### src/rtl/load_store_unit.sv
// Memory stage of the RV32I pipeline: issues load/store accesses over a req/ack bus,
// aligns and extends load data, passes ALU results through and latches a sticky fault.
module load_store_unit #(
  parameter int unsigned MAX_WAIT = 15
) (
  input  logic        clk,
  input  logic        rst,
  input  logic        valid_in,
  output logic        ready_out,
  input  logic [4:0]  rd_addr_in,
  input  logic [31:0] alu_in,
  input  logic [31:0] store_data_in,
  input  logic        load_en,
  input  logic        store_en,
  input  logic [1:0]  size_in,
  input  logic        unsigned_in,
  output logic        mem_req,
  output logic        mem_we,
  output logic [31:0] mem_addr,
  output logic [31:0] mem_wdata,
  output logic [3:0]  mem_be,
  input  logic [31:0] mem_rdata,
  input  logic        mem_ack,
  output logic        valid_out,
  output logic [4:0]  rd_addr_out,
  output logic [31:0] rd_out,
  output logic        writeback_en_out,
  output logic        fault
);

  typedef enum logic [1:0] {StIdle, StBusy, StFault} state_e;

  state_e      state_q, state_d;
  logic [7:0]  wait_q, wait_d;
  logic [31:0] addr_q, addr_d, wdata_q, wdata_d;
  logic [3:0]  be_q, be_d;
  logic        we_q, we_d, uns_q, uns_d;
  logic [1:0]  size_q, size_d, off_q, off_d;
  logic [4:0]  pend_rd_q, pend_rd_d;
  logic        valid_out_q, valid_out_d, wb_q, wb_d;
  logic [4:0]  rd_addr_out_q, rd_addr_out_d;
  logic [31:0] rd_out_q, rd_out_d;

  logic        illegal;
  logic [3:0]  be_acc;
  logic [31:0] wdata_acc;
  logic [7:0]  lane_b;
  logic [15:0] lane_h;
  logic [31:0] load_val;

  always_comb begin
    illegal = (load_en && store_en) || (size_in == 2'b11) ||
              (size_in == 2'b01 && alu_in[0]) || (size_in == 2'b10 && alu_in[1:0] != 2'b00);
    be_acc    = 4'b0000;
    wdata_acc = store_data_in;
    unique case (size_in)
      2'b00: begin
        be_acc    = 4'b0001 << alu_in[1:0];
        wdata_acc = {4{store_data_in[7:0]}};
      end
      2'b01: begin
        be_acc    = alu_in[1] ? 4'b1100 : 4'b0011;
        wdata_acc = {2{store_data_in[15:0]}};
      end
      2'b10:   be_acc = 4'b1111;
      default: be_acc = 4'b0000;
    endcase
  end

  // Lane select and extension of the returned read data.
  always_comb begin
    unique case (off_q)
      2'b00:   lane_b = mem_rdata[7:0];
      2'b01:   lane_b = mem_rdata[15:8];
      2'b10:   lane_b = mem_rdata[23:16];
      default: lane_b = mem_rdata[31:24];
    endcase
    lane_h = off_q[1] ? mem_rdata[31:16] : mem_rdata[15:0];
    unique case (size_q)
      2'b00:   load_val = uns_q ? {24'b0, lane_b} : {{24{lane_b[7]}}, lane_b};
      2'b01:   load_val = uns_q ? {16'b0, lane_h} : {{16{lane_h[15]}}, lane_h};
      default: load_val = mem_rdata;
    endcase
  end

  always_comb begin
    state_d       = state_q;
    wait_d        = wait_q;
    addr_d        = addr_q;
    wdata_d       = wdata_q;
    be_d          = be_q;
    we_d          = we_q;
    uns_d         = uns_q;
    size_d        = size_q;
    off_d         = off_q;
    pend_rd_d     = pend_rd_q;
    valid_out_d   = 1'b0;
    rd_addr_out_d = rd_addr_out_q;
    rd_out_d      = rd_out_q;
    wb_d          = wb_q;
    unique case (state_q)
      StIdle: begin
        if (valid_in) begin
          if (!load_en && !store_en) begin
            valid_out_d   = 1'b1;
            rd_out_d      = alu_in;
            rd_addr_out_d = rd_addr_in;
            wb_d          = (rd_addr_in != 5'd0);
          end else if (illegal) begin
            state_d = StFault;
          end else begin
            state_d   = StBusy;
            wait_d    = 8'd0;
            addr_d    = {alu_in[31:2], 2'b00};
            we_d      = store_en;
            be_d      = be_acc;
            wdata_d   = store_en ? wdata_acc : 32'd0;
            size_d    = size_in;
            off_d     = alu_in[1:0];
            uns_d     = unsigned_in;
            pend_rd_d = rd_addr_in;
          end
        end
      end
      StBusy: begin
        if (mem_ack) begin
          state_d       = StIdle;
          valid_out_d   = 1'b1;
          rd_addr_out_d = pend_rd_q;
          rd_out_d      = we_q ? 32'd0 : load_val;
          wb_d          = !we_q && (pend_rd_q != 5'd0);
        end else if (wait_q == 8'(MAX_WAIT - 1)) begin
          state_d = StFault;
        end else begin
          wait_d = wait_q + 8'd1;
        end
      end
      StFault: state_d = StFault;
      default: state_d = StIdle;
    endcase
  end

  always_ff @(posedge clk or negedge rst) begin
    if (!rst) begin
      state_q       <= StIdle;
      wait_q        <= 8'd0;
      addr_q        <= 32'd0;
      wdata_q       <= 32'd0;
      be_q          <= 4'd0;
      we_q          <= 1'b0;
      uns_q         <= 1'b0;
      size_q        <= 2'd0;
      off_q         <= 2'd0;
      pend_rd_q     <= 5'd0;
      valid_out_q   <= 1'b0;
      rd_addr_out_q <= 5'd0;
      rd_out_q      <= 32'd0;
      wb_q          <= 1'b0;
    end else begin
      state_q       <= state_d;
      wait_q        <= wait_d;
      addr_q        <= addr_d;
      wdata_q       <= wdata_d;
      be_q          <= be_d;
      we_q          <= we_d;
      uns_q         <= uns_d;
      size_q        <= size_d;
      off_q         <= off_d;
      pend_rd_q     <= pend_rd_d;
      valid_out_q   <= valid_out_d;
      rd_addr_out_q <= rd_addr_out_d;
      rd_out_q      <= rd_out_d;
      wb_q          <= wb_d;
    end
  end

  // Bus request follows the state so an async reset drops it immediately.
  assign mem_req          = (state_q == StBusy);
  assign ready_out        = (state_q == StIdle);
  assign fault            = (state_q == StFault);
  assign mem_we           = we_q;
  assign mem_addr         = addr_q;
  assign mem_wdata        = wdata_q;
  assign mem_be           = be_q;
  assign valid_out        = valid_out_q;
  assign rd_addr_out      = rd_addr_out_q;
  assign rd_out           = rd_out_q;
  assign writeback_en_out = wb_q;

endmodule

### config.mk
export PLATFORM = asap7
export DESIGN_NAME = load_store_unit
export DESIGN_NICKNAME = d
export VERILOG_FILES = /design/src/rtl/load_store_unit.sv
export SDC_FILE = /design/constraint.sdc
export NUM_CORES = 1
export LEC_CHECK = 0
export ABC_CLOCK_PERIOD_IN_PS = 230
export BUFFER_PORTS_ARGS = -buffer_cell BUFx2_ASAP7_75t_R
export CAP_MARGIN = 20
export CORE_MARGIN = 1
export CORE_UTILIZATION = 55
export CORNER = BC
export DETAILED_ROUTE_END_ITERATION = 8
export PLACE_DENSITY = 0.91
export RECOVER_POWER = 25
export SLEW_MARGIN = 15
export SYNTH_ARGS = -nofsm -noshare
export SYNTH_HDL_FRONTEND = slang
export SYNTH_SLANG_ARGS = --single-unit
### constraint.sdc
# times in ps, capacitances in fF
create_clock -name clk -period 230 [get_ports clk]
set_input_delay 69 -clock clk [delete_from_list [all_inputs] [get_ports clk]]
set_output_delay 69 -clock clk [all_outputs]
set_load 2 [all_outputs]
==> results of run 1 <==
==> cell usage in the layout, fill, tap and decap left out, types with 3 or more instances in the layout <==
cell type      n
BUFx2        219
INVx1        138
DFFASRHQNx1  126
TIEHIx1      126
AO21x1       116
AND2x2        75
BUFx3         46
OA21x2        38
OA211x2       34
AOI22x1       31
AOI21x1       28
AND3x1        25
AO221x1       25
OR3x1         23
BUFx10        18
NAND2x1       15
BUFx6f        12
NOR2x1        10
OAI21x1        9
OR2x2          9
INVx4          8
AO22x1         7
INVx3          5
OR4x1          4
NAND2x2        3
AND2x4         3
AO32x1         3
OAI22x1        3
==> registers in the layout (all words and copies together) (netlist names) <==
signal / cells
mem_addr: 30
valid_out: 1
mem_wdata: 32
rd_addr_out: 5
wait_q: 8
state_q: 2
uns_q: 1
mem_we: 1
off_q: 2
rd_out: 32
pend_rd_q: 5
mem_be: 4
size_q: 2
writeback_en_out: 1
==> cell usage after synthesis, drive strengths merged <==
cell	count
OA31	1
AO22	8
AOI22	31
NAND2	18
AOI211	1
TIEHI	1
OA211	34
NOR3	1
NOR2	11
AND2	78
AO32	3
DFFASRHQN	126
OR4	4
OA21	38
AND3	25
AO21	116
INV	143
OA22	2
AND5	2
OR3	24
OR2	9
OAI21	9
AND4	2
TIELO	1
OAI22	3
AO221	25
AOI21	28
BUF	59
==> metrics by stage <==
stage	power [mW]	cell area, um^2	utilization	std cells
5_1_grt	4.85	140	0.729	1287
4_1_cts	4.67	139	0.723	1277
6_report	4.72	140	0.729	1287
3_5_place_dp	3.67	132	0.686	1229
3_3_place_gp	3.63	132	0.686	1229
2_1_floorplan	3.04	113	-	929
==> timing repair <==
item                                    CTS  global route
hold buffers                              0             0
pin swaps                                 2             5
endpoints found under the setup margin   44             9
gates resized for setup                  15            11
setup buffers                            15            11
gates cloned                              1             0
==> cell type report <==
class / instances / area (um^2) / area share
multi-input cells: 473 / 49.0 / 0.351
flip-flops and latches: 126 / 47.8 / 0.342
repair buffers: 283 / 22.9 / 0.164
inverters: 143 / 6.40 / 0.0458
tie cells: 128 / 5.60 / 0.0401
clock buffers: 21 / 4.18 / 0.0299
well taps: 102 / 2.97 / 0.0213
clock inverters: 11 / 0.962 / 0.00688
==> how the worst max path moves through the flow <==
stage	end	slack, ps	start	cells past startpoint
finish	mem_req	-12	state_q[1]	5
global route	mem_req	-15	state_q[1]	5
CTS	mem_req	-7	state_q[1]	5
detailed placement	mem_wdata[25]	-4	alu_in[0]	7
global placement	mem_wdata[26]	-0.8	alu_in[0]	7
floorplan	writeback_en_out	12	store_en	7
==> layer usage <==
metal / part of all wire / track usage
M7: 0 / 0
M6: 0 / 0
M5: 0.052 / 0.0482
M4: 0.17 / 0.0501
M3: 0.49 / 0.269
M2: 0.29 / 0.293
==> kinds of logic after synthesis <==
| family | after synthesis | synth area share |
|---|---|---|
| compound gates | 299 | 0.307 |
| buf+inv | 202 | 0.103 |
| simple gates | 174 | 0.146 |
| flops | 126 | 0.444 |
| other cells | 2 | 0.000813 |
==> power breakdown <==
part	leakage, nW	internal [mW]	total, mW	switching, mW
clock network	4.69	0.535	0.910	0.375
logic	53.5	1.10	2.28	1.17
registers	14.4	1.31	1.53	0.216
==> summary.md, run 1 <==
| Metric | Value |
|---|---|
| Status | complete, but fails checks |
| Violated checks | setup timing |
| Cell Rows | around 50 |
| Nets | between 1000 and 1500 |
| Clock sink count | 126 |
| Pleak | 72.6 nW |
| Final setup margin | -11.8 ps |
| Routed wl M3 | 1420 um |
| Reg2reg end | mem_addr[17] |
| Fmax | 4140 MHz |
| Critical path class | reg2out |
| CP max stage delay | between 40 and 50 ps |
| Antenna Cells | 0 |
| Clk root buf | BUFx4 |
| Largest delay share family, worst path | buffers and inverters |
| Share of cells above drive strength 1 | 0.413 |
| Vias/cell | around 7 |
| Top Ports | 221 |
| Clk buf depth | 2 |
| Clock Latency Late Sink | 62 ps |
| Mapped Area | 108 um^2 |
| Reg2reg setup slack | -3 ps |
| Total GRT Usage | 0.134 |
| Fillers | 875 |
| Area leader, netlist | DFFASRHQNx1 |
| Most used cell, CP | BUFx3 |
| Critical Path RT | 161 ps |
| Wl on M2 | 854 um |
| Mean Syn Cell Area | between 0.1 and 0.15 um^2 |
| Worst-margin pin slew | around 110 ps |
| IO Port Bufs | 218 |
| CP Launch Type | register |
| Fin crit share | 1.05 |
| Synth area leaders | DFFASRHQNx1, AO21x1, AND2x2, INVx1, AOI22x1 |
| CTS buffer count | 17 |
| Data arrival time of the critical path | 173 ps |
| RSZ-0062 raised after global routing | yes |
| Final number of setup-violating endpoints | 34 |
| TritonCTS clock tree | done |
| Pins Over Slew Limit | 0 |
| WL/cell | 2.26 um |
| Critical path buffer and inverter count | 4 |
| Vert. Die Dim | 16.0 um |
| Total routed wirelength | 2910 um |
| HP Class | in2async |
| Core area | 192 um^2 |
| Netlist cell types | 37 |
| Final Hold Fails | 0 |
| Yosys Warn Count | 1 |
| Starting Density | 0.561 |
| First-pass GRT wire length | 4420 um |
| First-pass DRT Iterations | 4 |
| Vias | just over 9000 |
| GPL Wtd Cong | around 0.6 |
| Largest net degree at the start of global routing | 38 |
| H-tree level count | 4 |
| Cells after Synth | 803 |
| Pre-CTS setup slack | -4.36 ps |
| R2R cell count | 10 |
| DRC | 0 |
| Crit path max fanout | 4 |
| Max VDD drop | 9.18 mV |
| Synth-to-Final Area Change | 29.9% |
| Top cell type's share of synthesized area | 0.444 |
| Die ar. | between 200 and 300 um^2 |
| Vias in the first global route | 8365 |
| Reg-to-Reg Start | state_q[1] |
| Pwr Density | 33700 nW/um^2 |
| Worst-path clk slew | 13 ps |
| Die width | 16.0 um |
| Initial drt markers | about 340 |
| Crit. End Element | primary output |
| CP cell instances | BUFx3, BUFx6f, NAND2x2, INVx2, BUFx3 |
| Fin crit period | 242 ps |
| M4 routed WL | ~480 um |
| Setup Skew | 4.03 ps |
| #FFs+latches synth | 126 |
| DRT antenna net count | 0 |
| Slowest cell on the critical path | DFFASRHQNx1 |
| Fraction of the yosys area taken by sequential cells | 0.444 |
| GR Overflow Total | 0 |
| DP HPWL | approximately 2100 um |
| Max-Cap Viols | 0 |
| Max_slew headroom | 0.657 |
| Setup_tns | -75.6 ps |
| WHS | approximately 21 ps |
Power figures use the tool's default switching activity.
==> run 2, diff against run 1 <==
--- a/config.mk
+++ b/config.mk
@@ -14,6 +14,7 @@
 export DETAILED_ROUTE_END_ITERATION = 8
 export PLACE_DENSITY = 0.91
 export RECOVER_POWER = 25
+export SKIP_LAST_GASP = 1
 export SLEW_MARGIN = 15
 export SYNTH_ARGS = -nofsm -noshare
 export SYNTH_HDL_FRONTEND = slang
==> summary.md, run 2 (synthesis results as in run 1) <==
| Metric | Value |
|---|---|
| RSZ-0062 raised after global routing | yes |
| GR Overflow Total | 0 |
| DRT antenna net count | 0 |
| Critical path buffer and inverter count | 4 |
| Share of cells above drive strength 1 | 0.413 |
| Max_slew headroom | 0.666 |
| Die ar. | 256 um^2 |
| WHS | 21.3 ps |
| Die width | 16.0 um |
| Final Non-Filler Cells | 1287 |
| Nets | 1282 |
| Critical path class | reg2out |
| Fmax | 4150 MHz |
| H-tree level count | 4 |
| Slowest cell on the critical path | DFFASRHQNx1 |
| Clk buf depth | 2 |
| Clk root buf | BUFx4 |
| Setup Skew | 3.54 ps |
| CP max stage delay | 44 ps |
| Max-Cap Viols | 0 |
| Violated checks | setup timing |
| Pwr Density | ~34000 nW/um^2 |
| Crit path max fanout | 4 |
| Worst-path clk slew | 13 ps |
| HP Class | in2async |
| IO Port Bufs | ~220 |
| Clock sink count | between 100 and 150 |
| GPL Wtd Cong | approximately 0.6 |
| Crit. End Element | primary output |
| Hold_buf cts | 0 |
| Fin crit share | 1.05 |
| Pleak | 72.0 nW |
| CTS buffer count | 17 |
| Total routed wirelength | 2910 um |
| First-pass DRT Iterations | 4 |
| Top Ports | 221 |
| Largest net degree at the start of global routing | 38 |
| Starting Density | 0.561 |
| Vias/cell | 7.30 |
| Reg-to-Reg Start | state_q[1] |
| CP Launch Type | register |
| Vias in the first global route | 8365 |
| Most used cell, CP | BUFx3 |
| Fin area | 139 um^2 |
| Wl on M2 | 852 um |
| Total GRT Usage | 0.134 |
| Data arrival time of the critical path | between 150 and 200 ps |
| DP HPWL | 2150 um |
| Final Hold Fails | 0 |
| Routed wl M3 | 1410 um |
| Synth-to-Final Area Change | 29.6% |
| Max VDD drop | 8.96 mV |
| Final Util | 0.727 |
| TritonCTS clock tree | done |
| Fin crit period | 241 ps |
| Status | complete, but fails checks |
| Antenna Cells | 0 |
| CP cell instances | BUFx3, BUFx6f, NAND2x2, INVx2, BUFx3 |
| Cell Rows | 51 |
| DRC | 0 |
| Dpl cells | 1229 |
| Commonest non-fill, non-tap cell in the layout | BUFx2 |
| Area after DPL | 132 um^2 |
| M4 routed WL | 490 um |
| Worst-margin pin slew | 107 ps |
| Pins Over Slew Limit | 0 |
| Most frequent cells in the layout | BUFx2, INVx1, DFFASRHQNx1, TIEHIx1, AO21x1 |
| Fillers | about 900 |
| Clock Latency Late Sink | 62 ps |
| Crit path from | state_q[1] |
| Critical Path RT | approximately 160 ps |
| WL/cell | 2.26 um |
| Vias | around 9400 |
| Initial drt markers | roughly 320 |
| Vert. Die Dim | 16.0 um |
| Core area | 192 um^2 |
| Final setup margin | -10.9 ps |
| Final number of setup-violating endpoints | 34 |
| First-pass GRT wire length | ~4400 um |
| Largest delay share family, worst path | buffers and inverters |
==> run 2: cell types whose count changed in the layout (fill, tap and decap cells not counted), moves of 2 or more <==
cell,delta
BUFx3,+2
BUFx6f,+3
BUFx10,-2
BUFx4f,-2
==> run 2: power by group <==
group	switching (mW)	internal, mW
clock network	0.375	0.535
registers	0.216	1.31
logic	1.17	1.09
==> run 2: repair_timing <==
| item | 4_1_cts | 5_1_grt |
|---|---|---|
| endpoints found under the hold margin | 0 | 0 |
| setup endpoints to repair | 44 | 9 |
| gates resized for setup | 15 | 5 |
| pin swaps | 2 | 3 |
| gates cloned | 1 | 0 |
| setup buffers | 15 | 11 |
==> run 2: metal layers <==
layer | global-route usage | vias up | share of wire
M1 | - | 3328 | -
M2 | 0.293 | 4850 | 0.29
M3 | 0.269 | 1048 | 0.49
M4 | 0.0501 | 163 | 0.17
M5 | 0.0482 | 0 | 0.051
M6 | 0 | 0 | 0
M7 | 0 | - | 0
==> run 2: worst paths after layout <==
path,slack [ps],end,cells after the start
max reg2reg,-4,pend_rd_q[3],12
min,21,mem_addr[12],1
max in group asynchronous,109,mem_we,2
max,-11,mem_req,5
min in group clk,23,uns_q,2
min reg2reg,39,rd_out[15],1
==> run 2: worst reg2reg max path: stages, from the launching register on <==
cell and delay, ps:
DFFASRHQNx1 44, BUFx3 20, BUFx6f 14, NAND2x2 7, INVx3 7, BUFx3 12
BUFx3 13, AND2x4 18, NOR3x2 20, BUFx6f 22, BUFx6f 21, NOR2x1 8
AO21x1 12
==> run 2: final cells by class <==
| cell class | instances | area (um^2) | area share |
|---|---|---|---|
| clock buffers | 21 | 4.18 | 0.0300 |
| clock inverters | 11 | 0.962 | 0.00690 |
| inverters | 143 | 6.40 | 0.0459 |
| multi-input cells | 473 | 48.9 | 0.351 |
| flip-flops and latches | 126 | 47.8 | 0.343 |
| well taps | 102 | 2.97 | 0.0213 |
| tie cells | 128 | 5.60 | 0.0402 |
| repair buffers | 283 | 22.6 | 0.162 |
==> run 2: metrics by stage <==
| stage | worst slack [ps] | total power [mW] | TNS, ps |
|---|---|---|---|
| floorplan | 11.6 | 3.04 | 0 |
| global placement | -0.750 | 3.63 | -3.81 |
| detailed placement | -4.36 | 3.67 | -69.5 |
| CTS | -7.22 | 4.67 | -17.9 |
| global route | -14.2 | 4.84 | -145 |
| finish | -10.9 | 4.70 | -83.0 |
==> run 3, diff against run 2 <==
==> constraint.sdc (replaced) <==
# times in ps, capacitances in fF
create_clock -name clk -period 230 [get_ports clk]
set_input_delay 11.5 -clock clk [delete_from_list [all_inputs] [get_ports clk]]
set_output_delay 11.5 -clock clk [all_outputs]
set_load 2 [all_outputs]
==> summary.md, run 3 (synthesis results as in run 1) <==
| Metric | Value |
|---|---|
| Status | complete, but fails checks |
| Violated checks | hold timing, setup timing |
| Total routed wirelength | between 3000 and 4000 um |
| Die width | 16.0 um |
| Clk buf depth | 2 |
| Clock Latency Late Sink | 65 ps |
| Pwr Total | 4.89 mW |
| HP Class | in2reg |
| Pleak | about 80 nW |
| Setup Skew | 7.46 ps |
| Worst-margin pin slew | 203 ps |
| Sequential Area | 47.8 um^2 |
| Final number of setup-violating endpoints | 3 |
| Fin area | 154 um^2 |
| M4 routed WL | ~630 um |
| IO Port Bufs | 218 |
| Final Util | 0.805 |
| WHS | -2.17 ps |
| Setup_tns | -7.46 ps |
| Synth-to-Final Area Change | 43.5% |
| First-pass DRT Iterations | 4 |
| Max VDD drop | 9.58 mV |
| Share of cells above drive strength 1 | 0.506 |
| TritonCTS clock tree | done |
| CTS buffer count | 17 |
| Clk root buf | BUFx4 |
| Largest net degree at the start of global routing | 54 |
| Wl on M2 | between 900 and 1000 um |
| Total GRT Usage | 0.168 |
| Starting Density | 0.561 |
| Final Hold Fails | 3 |
| Die ar. | around 260 um^2 |
| Nets | between 1500 and 2000 |
| Dpl cells | 1218 |
| Critical Path RT | 288 ps |
| Data arrival time of the critical path | 294 ps |
| Pre-CTS setup slack | -6.22 ps |
| Final Non-Filler Cells | 1506 |
| Max-Cap Viols | 0 |
| Top Ports | around 220 |
| CP Launch Type | register |
| Crit. End Element | register |
| Fillers | roughly 640 |
| Max_slew headroom | 0.365 |
| Area taken by multi-input logic gates | 48.9 um^2 |
| Final setup margin | -5.87 ps |
| RSZ-0062 raised after global routing | yes |
| Fin crit share | 1.03 |
| Cell Rows | 51 |
| Crit path max fanout | 53 |
| Pwr Density | 31700 nW/um^2 |
| Worst-path clk slew | 12 ps |
| Most frequent cells in the layout | BUFx2, INVx1, DFFASRHQNx1, TIEHIx1, AO21x1 |
| Vias/cell | 7.40 |
| H-tree level count | 4 |
| First-pass GRT wire length | around 5500 um |
| Vias in the first global route | 10061 |
| DRC | 0 |
| GPL Wtd Cong | 0.583 |
| Area after DPL | 130 um^2 |
| Vias | 11142 |
| Pins Over Slew Limit | 0 |
| Commonest non-fill, non-tap cell in the layout | BUFx2 |
| Initial drt markers | 416 |
| Fin crit period | roughly 240 ps |
| Fmax | 4240 MHz |
| GR Overflow Total | 0 |
| Antenna Cells | 0 |
| Core area | 192 um^2 |
| WL/cell | 2.45 um |
| DP HPWL | roughly 2100 um |
| Routed wl M3 | between 1500 and 2000 um |
| Critical path class | reg2reg |
| Clock sink count | 126 |
| DRT antenna net count | 0 |
| Vert. Die Dim | ~16 um |
run 3: cell types whose count changed in the layout (fill, tap and decap cells not counted), moves of 2 or more:
cell and change:
BUFx6f -10, INVx3 +2, INVx4 -7, BUFx4f +2, BUFx3 -15, BUFx2 +245
run 3: cell type report:
type | instances | share of cell area
multi-input cells | 473 | 0.317
clock inverters | 8 | 0.00425
repair buffers | 503 | 0.245
tie cells | 128 | 0.0363
inverters | 143 | 0.0411
well taps | 102 | 0.0193
flip-flops and latches | 126 | 0.309
clock buffers | 23 | 0.0284
run 3: where the power goes:
group / switching, mW / leakage [nW] / internal, mW
registers: 0.236 / 14.4 / 1.31
logic: 1.27 / 61.3 / 1.16
clock network: 0.368 / 4.60 / 0.549
total: 1.87 / 80.3 / 3.02
run 3: final timing paths:
check	cells after the start	from	slack [ps]	to
worst max-delay path	8	state_q[1]	-6	mem_wdata[4]
worst min-delay path	4	mem_rdata[27]	-2	rd_out[27]
worst max register to register	8	state_q[1]	-6	mem_wdata[4]
worst min register to register	1	rd_addr_out[1]	40	rd_addr_out[1]
max in group asynchronous	6	rst	133	mem_wdata[10]
min in group asynchronous	6	rst	30	off_q[1]
run 3: worst max-delay path: stages, from the launching register on:
cell and delay [ps]:
DFFASRHQNx1 47, BUFx3 19, NAND2x2 8, AO221x2 30
OR3x2 31, BUFx12f 18, AOI21x1 22, AOI21x1 9
BUFx2 17
run 3: what timing repair did:
item,in CTS,in global routing
gates resized for setup,1,13
gates cloned,0,0
endpoints found under the hold margin,165,5
setup buffers,3,13
pin swaps,0,3
setup endpoints to repair,47,22
hold buffers,236,5
run 3: routing by layer:
layer,share of wire,track usage
M2,0.26,0.336
M4,0.17,0.0578
M7,0,0
M6,0.00081,0
M3,0.51,0.361
M5,0.065,0.0664
